## src/rtl/mem_stage.sv

```systemverilog
`timescale 1ns/1ps
// Pipeline MEM stage: request/grant/response data-memory port with lane steering, load extension
// and a registered write-back bundle. mem_size_i: 0=BYTE_S 1=BYTE_U 2=HALF_S 3=HALF_U 4=WORD.
module mem_stage (
    input  logic        clk,
    input  logic        rst_n,
    input  logic        valid_i,
    input  logic        mem_re_i,
    input  logic        mem_we_i,
    input  logic [2:0]  mem_size_i,
    input  logic [31:0] addr_i,
    input  logic [31:0] wdata_i,
    input  logic [4:0]  sel_rd_i,
    output logic        stall_o,
    output logic        dmem_req_o,
    output logic        dmem_we_o,
    output logic [31:0] dmem_addr_o,
    output logic [3:0]  dmem_be_o,
    output logic [31:0] dmem_wdata_o,
    input  logic        dmem_gnt_i,
    input  logic        dmem_rvalid_i,
    input  logic [31:0] dmem_rdata_i,
    output logic        wb_valid_o,
    output logic [4:0]  wb_rd_o,
    output logic [31:0] wb_data_o,
    output logic        misalign_o
);

    typedef enum logic [2:0] {
        BYTE_S = 3'd0,
        BYTE_U = 3'd1,
        HALF_S = 3'd2,
        HALF_U = 3'd3,
        WORD   = 3'd4
    } data_size_e;

    typedef enum logic [1:0] {IDLE, REQ, WAIT} state_e;

    state_e     state;
    data_size_e size_q;
    logic [1:0] off_q;
    logic [4:0] rd_q;

    data_size_e size_d;
    logic       is_byte;
    logic       is_half;
    logic       is_word;
    logic       mem_op;
    logic       misaligned;
    logic       accept;
    logic [3:0] be_d;
    logic [31:0] wdata_d;
    logic [31:0] shifted;
    logic [31:0] load_data;

    // Unknown size codes fall through to WORD behaviour.
    always_comb begin
        size_d     = data_size_e'(mem_size_i);
        is_byte    = (size_d == BYTE_S) || (size_d == BYTE_U);
        is_half    = (size_d == HALF_S) || (size_d == HALF_U);
        is_word    = !is_byte && !is_half;
        mem_op     = mem_re_i || mem_we_i;
        misaligned = (is_half && addr_i[0]) || (is_word && (addr_i[1:0] != 2'b00));
        accept     = (state == IDLE) && valid_i && mem_op && !misaligned;
        if (is_byte) begin
            be_d    = 4'b0001 << addr_i[1:0];
            wdata_d = {4{wdata_i[7:0]}};
        end else if (is_half) begin
            be_d    = 4'b0011 << addr_i[1:0];
            wdata_d = {2{wdata_i[15:0]}};
        end else begin
            be_d    = 4'b1111;
            wdata_d = wdata_i;
        end
    end

    always_comb begin
        shifted = dmem_rdata_i >> {off_q, 3'b000};
        case (size_q)
            BYTE_S:  load_data = {{24{shifted[7]}}, shifted[7:0]};
            BYTE_U:  load_data = {24'd0, shifted[7:0]};
            HALF_S:  load_data = {{16{shifted[15]}}, shifted[15:0]};
            HALF_U:  load_data = {16'd0, shifted[15:0]};
            default: load_data = shifted;
        endcase
    end

    // A grant releases a store immediately; a load is released only by its response.
    always_comb begin
        case (state)
            IDLE:    stall_o = accept;
            REQ:     stall_o = !(dmem_gnt_i && dmem_we_o);
            WAIT:    stall_o = !dmem_rvalid_i;
            default: stall_o = 1'b0;
        endcase
    end

    always_ff @(posedge clk or negedge rst_n) begin
        if (!rst_n) begin
            state        <= IDLE;
            size_q       <= BYTE_S;
            off_q        <= 2'd0;
            rd_q         <= 5'd0;
            dmem_req_o   <= 1'b0;
            dmem_we_o    <= 1'b0;
            dmem_addr_o  <= 32'd0;
            dmem_be_o    <= 4'd0;
            dmem_wdata_o <= 32'd0;
            wb_valid_o   <= 1'b0;
            wb_rd_o      <= 5'd0;
            wb_data_o    <= 32'd0;
            misalign_o   <= 1'b0;
        end else begin
            wb_valid_o <= 1'b0;
            misalign_o <= 1'b0;
            case (state)
                IDLE: begin
                    if (valid_i) begin
                        if (!mem_op) begin
                            wb_valid_o <= 1'b1;
                            wb_rd_o    <= sel_rd_i;
                            wb_data_o  <= addr_i;
                        end else if (misaligned) begin
                            misalign_o <= 1'b1;
                        end else begin
                            state        <= REQ;
                            size_q       <= size_d;
                            off_q        <= addr_i[1:0];
                            rd_q         <= sel_rd_i;
                            dmem_req_o   <= 1'b1;
                            dmem_we_o    <= mem_we_i;
                            dmem_addr_o  <= {addr_i[31:2], 2'b00};
                            dmem_be_o    <= be_d;
                            dmem_wdata_o <= wdata_d;
                        end
                    end
                end
                REQ: begin
                    if (dmem_gnt_i) begin
                        dmem_req_o <= 1'b0;
                        state      <= dmem_we_o ? IDLE : WAIT;
                    end
                end
                WAIT: begin
                    if (dmem_rvalid_i) begin
                        state      <= IDLE;
                        wb_valid_o <= 1'b1;
                        wb_rd_o    <= rd_q;
                        wb_data_o  <= load_data;
                    end
                end
                default: state <= IDLE;
            endcase
        end
    end

endmodule
```

## config.mk

```make
export PLATFORM = asap7
export DESIGN_NAME = mem_stage
export DESIGN_NICKNAME = d
export VERILOG_FILES = /design/src/rtl/mem_stage.sv
export SDC_FILE = /design/constraint.sdc
export NUM_CORES = 1
export LEC_CHECK = 0
export ABC_AREA = 0
export BUFFER_PORTS_ARGS = -buffer_cell BUFx2_ASAP7_75t_R
export CORE_AREA = 1 1 14.5 20
export CORNER = BC
export CTS_BUF_LIST = BUFx2_ASAP7_75t_R
export DETAILED_ROUTE_END_ITERATION = 6
export DIE_AREA = 0 0 15.5 21
export GPL_TIMING_DRIVEN = 0
export PLACE_DENSITY = 0.65
export RECOVER_POWER = 25
export SETUP_SLACK_MARGIN = 50.0
export SKIP_LAST_GASP = 1
export SLEW_MARGIN = 20
export SYNTH_ARGS = -nofsm -noshare
export SYNTH_HDL_FRONTEND = slang
export SYNTH_SLANG_ARGS = --single-unit
```

## constraint.sdc

```tcl
# times in ps, capacitances in fF
create_clock -name clk -period 570 [get_ports clk]
set_input_delay 114 -clock clk [delete_from_list [all_inputs] [get_ports clk]]
set_output_delay 114 -clock clk [all_outputs]
set_load 10 [all_outputs]
```

After elaboration in Yosys (flattened, before gate mapping):

Index checks and enable logic that the tools add are counted.

* equal/unequal tests: 14
* shift-type cells: 3
* muxes and demuxes: 34
* bitwise gates (word level): 1
* reduce and logical (&&, ||, !) cells: 26

Operator list (number)
* $mux 32: 5
* $pmux 32 s4: 1
* $pmux 32 s2: 1
* $shr 32x5->32: 1
* $mux 5: 3
* $eq 3x2->1 const B: 4
* $mux 2: 6
* $ne 2x2->1 const B: 6
* $mux 1: 11
* $pmux 5 s2: 1
* $reduce_and 5->1: 2
* $mux 4: 2
* $reduce_and 4->1: 2
* $logic_and 1x1->1: 7
* $eq 3x1->1 const B: 2
* $logic_not 3->1: 2
* $pmux 2 s3: 1
* $reduce_bool 2->1: 3
* $logic_not 1->1: 5
* $logic_or 1x1->1: 4
* $pmux 1 s2: 2
* $shl 1x2->4 const A: 1
* $shl 2x2->4 const A: 1
* $pmux 1 s3: 1
* 4 further kinds: 4

* register bits: 119
* input bits: 111
* output and inout port bits: 110
* word-level logic and storage cells: 91

Depth between registers and ports, before layout:

Gate-level depths: netlist of run 1.

* word-level depth: 10
* gate-level depth with buffers: 8
* depth with buffers taken out: 6

Worst setup path before layout of run 1:

Ideal clock, no wire load.

* path type: in2out
* start: input port mem_size_i[1]
* end: output port stall_o
* arrival: 259.7 ps
* required time: 456.0 ps
* path slack: 196.3 ps
* cell stages on the path: 6
* path buffers: 2
* cells stage by stage: OR2x2 -> BUFx4f -> AOI22x1 -> AND2x2 -> BUFx2 -> AO221x1

* longest elaborated chain between the ends: 9
* elaborated cells between the ends (all ways): 15
* classes of those cells: eq/ne: 3; mux: 1; reduce/logical: 11

Ends and longest elaborated chain
* from (decl): RTL line 10 `input logic [2:0] mem_size_i,`
* $eq 3x1->1, or another cell as far along: RTL line 59 `is_byte = (size_d == BYTE_S) || (size_d == BYTE_U);`
* $logic_or 1x1->1 (on tied branches): RTL line 59, 60
* $logic_not 1->1: RTL line 61 `is_word = !is_byte && !is_half;`
* $logic_and 1x1->1: RTL line 61
* $logic_and 1x1->1: RTL line 63 `misaligned = (is_half && addr_i[0]) || (is_word && (addr_i[1:0] != 2'b00));`
* $logic_or 1x1->1 (*): RTL line 63
* $logic_not 1->1 (*): RTL line 64 `accept = (state == IDLE) && valid_i && mem_op && !misaligned;`
* $logic_and 1x1->1 (*): RTL line 64
* $pmux 1 s3 (*): RTL line 90 `case (state)`
* to (decl): RTL line 14 `output logic stall_o,`

Mark *: on every way between the ends. The rest lies on a longest branch, timed or not.

Worst setup path in the final report of run 1:

Ends and elaborated chain as after synthesis.

==> results.py, run 1 <==
metrics = {
    "synth": {
        "synth_area_um2": 99.2,
        "synth_cells": 744,
        "synth_area_leader_cell": "DFFASRHQNx1",
        "syn_area_per_cell_um2": 0.133,
        "synth.distinct_cells": 29,
        "synth_top_area_share_pct": 45.5,
        "synthTopCellsByArea": "DFFASRHQNx1, AO21x1, OA211x2",
        "yosys_warnings": 1,
        "yosysSeqAreaShare_pct": 45.5,
        "synth-seq-cells": 119,
    },
    "final_layout": {
        "area_growth_pct": 27.4,
        "fin_nets": 1211,
        "antenna_cells": 0,
        "drive_above_1_share_pct": 36.8,
    },
    "cts": {
        "cts_tree": "built",
        "root_buffer": "BUFx2",
        "cts_hold_buffers": 0,
        "cts-resized-gates": 0,
        "htreeDepth": 4,
        "clock_latency_ps": 60,
        "postCtsSetupBuffers": 0,
        "clkSlewWorstSetupHoldPaths_ps": 20,
        "cts-buffers-inserted": 17,
        "cts.sinks": 119,
        "clockBufferDepth": 2,
    },
    "timing": {
        "drv_slew": 0,
        "fin_crit_sh_pct": 72.9,
        "tns_ps": 0,
        "worst_slew_pin_slew_ps": 181,
        "maxSlewHeadroom_pct": 43.4,
        "fmax_ghz": 2.41,
        "hold_viol": 0,
        "rsz0062_at_grt": "false",
        "finalSetupViolations": 0,
        "clock_skew_ps": 5.88,
        "period_needed_ps": 416,
    },
    "setup_path": {
        "crit_required_ps": 456,
        "setup.worst_path.end": "stall_o",
        "cp_max_fo": 10,
        "r2r-end": "wb_rd_o[4]",
        "worstRegToRegCells": 8,
        "worstSetupStartpointType": "input port",
        "arrival_ps": 302,
        "startpoint": "mem_size_i[1]",
        "regToRegSetupSlack_ps": 345,
        "rr_startpoint": "state[1]",
        "critPathKind": "input port to output port",
        "cp-end-kind": "output port",
    },
    "hold_path": {
        "hold_path_class": "flip-flop to flip-flop",
    },
    "drt": {
        "remaining_drc_errors": 0,
        "via_per_inst": 6.59,
        "drt-pass1-iter-count": 6,
        "totalWireLength_mm": 2.86,
        "drtIter0Drc": 132,
        "m2_length_um": 944,
        "wl_m4_um": 275,
        "vias": 8243,
        "wl_per_cell_um": 2.29,
        "wl_m3_mm": 1.43,
        "ant_nets": 0,
    },
    "die": {
        "die_w_um": 15.5,
        "die_h_um": 21,
        "design.die.area_um2": 326,
        "io_pins": 221,
        "rows": 70,
        "start_util_pct": 39.0,
        "coreArea_um2": 254,
    },
    "run_status": {
        "status": "completed",
    },
    "placed_design": {
        "dpl.hpwl_mm": 2.25,
        "globalplace.congestion": 0.554,
        "port_buffers": 216,
    },
    "grt": {
        "grt_overflow": 0,
        "grt_pass1_vias": 7954,
        "grtUsageTotal_pct": 10.8,
        "grt_pass1_wl_mm": 4.31,
        "grt_start_max_net_pins": 45,
    },
    "pwr": {
        "leakage_nw": 58.8,
        "vdd_ir_drop_max_v": 0.00248,
        "p_per_area_mw_per_mm2": 14100,
        "p_total_mw": 1.78,
    },
    "flow_run": {
        "cap_violations": 0,
    },
}
-- cells in the final DEF (no fill, tap or decap), drive strengths merged --
cell type	instances
AND3	43
NAND2	53
INV	151
AOI211	17
AO221	3
OAI21	10
OAI22	8
DFFASRHQN	119
AOI21	39
OA21	10
AOI22	2
BUF	296
OR3	27
TIELO	2
AO32	3
OA211	63
TIEHI	119
AO22	8
NOR2	10
OR2	1
AO21	100
XNOR2	2
AND2	24
-- flip-flops by register name (all words and copies together) (netlist names), 2 cells and up --
| signal | cells |
|---|---|
| dmem_wdata_o | 32 |
| wb_rd_o | 5 |
| state | 2 |
| wb_data_o | 32 |
| dmem_addr_o | 30 |
| rd_q | 5 |
| off_q | 2 |
| size_q | 3 |
| dmem_be_o | 4 |
-- report_power, final --
group          total (mW)  switching, mW  internal, mW  leakage [nW]
logic                1.05          0.719         0.331          43.6
registers           0.564         0.0758         0.488          14.0
clock network       0.168          0.115        0.0531          1.19
total                1.78          0.910         0.873          58.8
-- metrics by stage --
stage / setup slack [ps] / hold slack, ps / util [%] / instance area (µm²) / std cells
6_report: 154 / 38.6 / 49.7 / 126 / 1250
5_1_grt: 147 / 39.4 / 49.7 / 126 / 1250
4_1_cts: 154 / 38.7 / 49.9 / 127 / 1250
3_5_place_dp: 154 / 38.4 / 49.2 / 125 / 1221
3_3_place_gp: 154 / 38.1 / 48.9 / 124 / 1219
2_1_floorplan: 196 / 36.9 / - / 104 / 863
-- worst min-delay path by stage --
stage,from,to,slack (ps),depth (start not counted)
after global routing,dmem_req_o,dmem_req_o,39,1
after CTS,dmem_req_o,dmem_req_o,39,1
after global placement,dmem_be_o[3],dmem_be_o[3],38,1
after detailed placement,dmem_be_o[3],dmem_be_o[3],38,1
final,dmem_be_o[2],dmem_be_o[2],39,1
after floorplan,dmem_be_o[2],dmem_be_o[2],37,1
-- per-layer routing --
metal,part of all wire [%],vias to the layer above,track usage (%)
M2,33,4515,21.1
M7,0,-,0
M5,7.3,0,5.34
M3,50,512,22.3
M6,0,0,0
M1,-,3072,-
M4,9.6,144,3.95
-- kinds of logic after synthesis --
family / share of synthesized area (%)
compound gates: 29.3
xor+xnor: 0.323
buf+inv: 10.8
flops: 45.5
other cells: 0.0882
simple gates: 14.0
-- cell type report --
type | count | area [µm²]
buffer | 57 | 4.42
clock buffer | 21 | 1.53
clock inverter | 8 | 0.481
fill | 1492 | 128
inverter | 143 | 6.28
multi-input combinational | 423 | 43.3
sequential | 119 | 45.1
tap | 140 | 4.08
tie | 121 | 5.29
timing repair buffer | 218 | 15.9
-- synthesized netlist by cell type --
cell type and n:
AO21x1 99, OAI21x1 10, OA211x2 63, NOR2x1 10
AO22x1 8, AND3x1 43, AOI211x1 17, INVx2 2
AO32x1 3, OR3x1 27, NAND2x2 1, OR2x2 1
BUFx4f 1, TIELOx1 1, XNOR2x2 2, TIEHIx1 1
INVx1 141, OA21x2 10, BUFx3 10, NAND2x1 52
AOI21x1 39, BUFx2 45, BUFx6f 1, AO21x2 1
OAI22x1 8, AOI22x1 2, DFFASRHQNx1 119, AO221x1 3
AND2x2 24
-- worst max-delay path, stage by stage --
cell     delay (ps)
BUFx2            13
OR2x2            16
BUFx4f           19
AOI22x1          27
AND2x2           29
BUFx2            25
AO221x1          26
BUFx2            25
(Power assumes the default switching activity.)
==> inputs of run 2 (changes only) <==
==> constraint.sdc (replaced) <==
# times in ps, capacitances in fF
create_clock -name clk -period 390 [get_ports clk]
set_input_delay 78 -clock clk [delete_from_list [all_inputs] [get_ports clk]]
set_output_delay 78 -clock clk [all_outputs]
set_load 10 [all_outputs]
==> run 2 against run 1 <==
  * First-iteration DRC count up 2.3%
  * Core utilization grew 0.27 points
  * Sequential cell count did not move
  * Design area grew 0.54%
  * Hold slack lost 12 ps
==> results.py, run 2 (synthesis results as in run 1) <==
metrics = {
    "run_status": {
        "status": "completed",
    },
    "cts": {
        "clock_latency_ps": 60,
        "cts.sinks": 119,
        "cts-buffers-inserted": 17,
        "clkSlewWorstSetupHoldPaths_ps": 24,
        "clockBufferDepth": 2,
        "root_buffer": "BUFx2",
        "cts_tree": "built",
        "cts_hold_buffers": 0,
        "htreeDepth": 4,
    },
    "drt": {
        "vias": 8307,
        "remaining_drc_errors": 0,
        "drt-pass1-iter-count": 6,
        "via_per_inst": 6.62,
        "wl_per_cell_um": 2.28,
        "totalWireLength_mm": 2.85,
        "drtIter0Drc": 135,
        "ant_nets": 0,
    },
    "placed_design": {
        "placedCellCount": 1221,
        "dpl.hpwl_mm": 2.25,
        "placed_area_um2": 125,
        "globalplace.congestion": 0.554,
        "port_buffers": 216,
    },
    "die": {
        "die_h_um": 21,
        "die_w_um": 15.5,
        "rows": 70,
        "coreArea_um2": 254,
        "start_util_pct": 39.0,
        "design.die.area_um2": 326,
        "io_pins": 221,
    },
    "final_layout": {
        "area_growth_pct": 28.1,
        "final_cells": 1254,
        "final_cell_mix": "BUFx2, INVx1, DFFASRHQNx1, TIEHIx1, AO21x1",
        "fillers": 1496,
        "final_common_cell": "BUFx2",
        "postLayoutCellArea_um2": 127,
        "antenna_cells": 0,
        "drive_above_1_share_pct": 37.0,
        "seq_area_um2": 45.1,
        "reg.largest.list": "dmem_wdata_o x32, wb_data_o x32, dmem_addr_o x30",
        "fin_nets": 1215,
        "multi_input_area_um2": 43.4,
    },
    "timing": {
        "worst_slew_pin_slew_ps": 182,
        "maxSlewHeadroom_pct": 43.2,
        "finalSetupViolations": 0,
        "hold_viol": 0,
        "period_needed_ps": 330,
        "tns_ps": 0,
        "fin_crit_sh_pct": 84.6,
        "clock_skew_ps": 5.71,
        "fmax_ghz": 3.03,
        "rsz0062_at_grt": "false",
        "drv_slew": 0,
    },
    "pwr": {
        "switching_share_pct": 50.9,
        "power.share.sequential_pct": 31.5,
        "clockPowerShare_pct": 9.4,
        "intPower_mw": 1.28,
        "switching_power_mw": 1.33,
        "leakage_nw": 59.7,
        "vdd_ir_drop_max_v": 0.00355,
        "p_total_mw": 2.61,
        "p_per_area_mw_per_mm2": 20600,
        "p_comb_share_pct": 59.1,
    },
    "grt": {
        "grtUsageTotal_pct": 10.8,
        "busiest_layer": "M3",
        "m4_usage_pct": 3.95,
        "grt_overflow": 0,
        "grt_pass1_vias": 7961,
        "grtUsagem3_pct": 22.3,
        "use_m2_pct": 21.1,
        "grt_pass1_wl_mm": 4.31,
        "grt_start_max_net_pins": 45,
    },
    "hold_path": {
        "hold_path_class": "input port to flip-flop",
    },
    "setup_path": {
        "arrival_ps": 252,
        "cp-end-kind": "output port",
        "cp_max_fo": 10,
        "crit_required_ps": 312,
        "worstSetupStartpointType": "input port",
        "critPathKind": "input port to output port",
    },
    "flow_run": {
        "cap_violations": 0,
    },
}
-- run 2: worst max-delay path, cell delays in order --
cell and delay, ps:
BUFx2 13, OR2x2 16, BUFx4f 19, AOI22x1 28, AND2x4 27, BUFx4f 18, AO221x1 26, BUFx4f 19
-- run 2: power by group through the flow --
stage | logic (mW) | clock network (mW) | registers, mW
2_1_floorplan | 1.22 | 0 | 0.825
3_3_place_gp | 1.53 | 0 | 0.841
3_5_place_dp | 1.54 | 0 | 0.839
4_1_cts | 1.55 | 0.251 | 0.824
5_1_grt | 1.60 | 0.266 | 0.835
6_report | 1.54 | 0.245 | 0.825
-- run 2: path summary, 6_finish.rpt --
| kind | start | end | slack (ps) | depth (start not counted) |
|---|---|---|---|---|
| hold / removal | dmem_gnt_i | dmem_req_o | 27 | 2 |
| setup / recovery | mem_size_i[1] | stall_o | 60 | 8 |
| setup reg to reg | state[1] | wb_rd_o[4] | 166 | 8 |
| min in group asynchronous | rst_n | dmem_wdata_o[22] | 36 | 1 |
| hold reg to reg | dmem_be_o[2] | dmem_be_o[2] | 38 | 1 |
| max in group asynchronous | rst_n | wb_data_o[24] | 227 | 2 |
-- run 2: repair_timing --
item                                    in CTS  in global routing
pin swaps                                    0                  2
gates cloned                                 0                  0
endpoints found under the setup margin       1                  1
setup buffers                                1                  3
resized for setup                            6                  5
-- run 2: metrics by stage --
step	hold slack (ps)	setup slack [ps]	utilization, %
after global placement	38.1	46.5	48.9
after global routing	20.1	51.9	50.0
after detailed placement	38.4	46.5	49.2
after floorplan	36.9	88.3	-
after CTS	23.3	51.9	50.0
final	26.7	60.2	50.0
-- run 2: layer usage --
metal | vias to the layer above | routed length [µm]
M7 | - | 0
M6 | 0 | 0
M5 | 0 | 208
M4 | 148 | 275
M3 | 546 | 1430
M2 | 4533 | 940
M1 | 3080 | -
-- run 2: cell type report --
| cell class | count | share of cell area [%] |
|---|---|---|
| Sequential cell | 119 | 35.5 |
| Multi-Input combinational cell | 423 | 34.2 |
| Timing Repair Buffer | 222 | 12.8 |
| Inverter | 143 | 4.94 |
| Tie cell | 121 | 4.16 |
| Buffer | 57 | 3.61 |
| Tap cell | 140 | 3.21 |
| Clock buffer | 21 | 1.20 |
| Clock inverter | 8 | 0.379 |
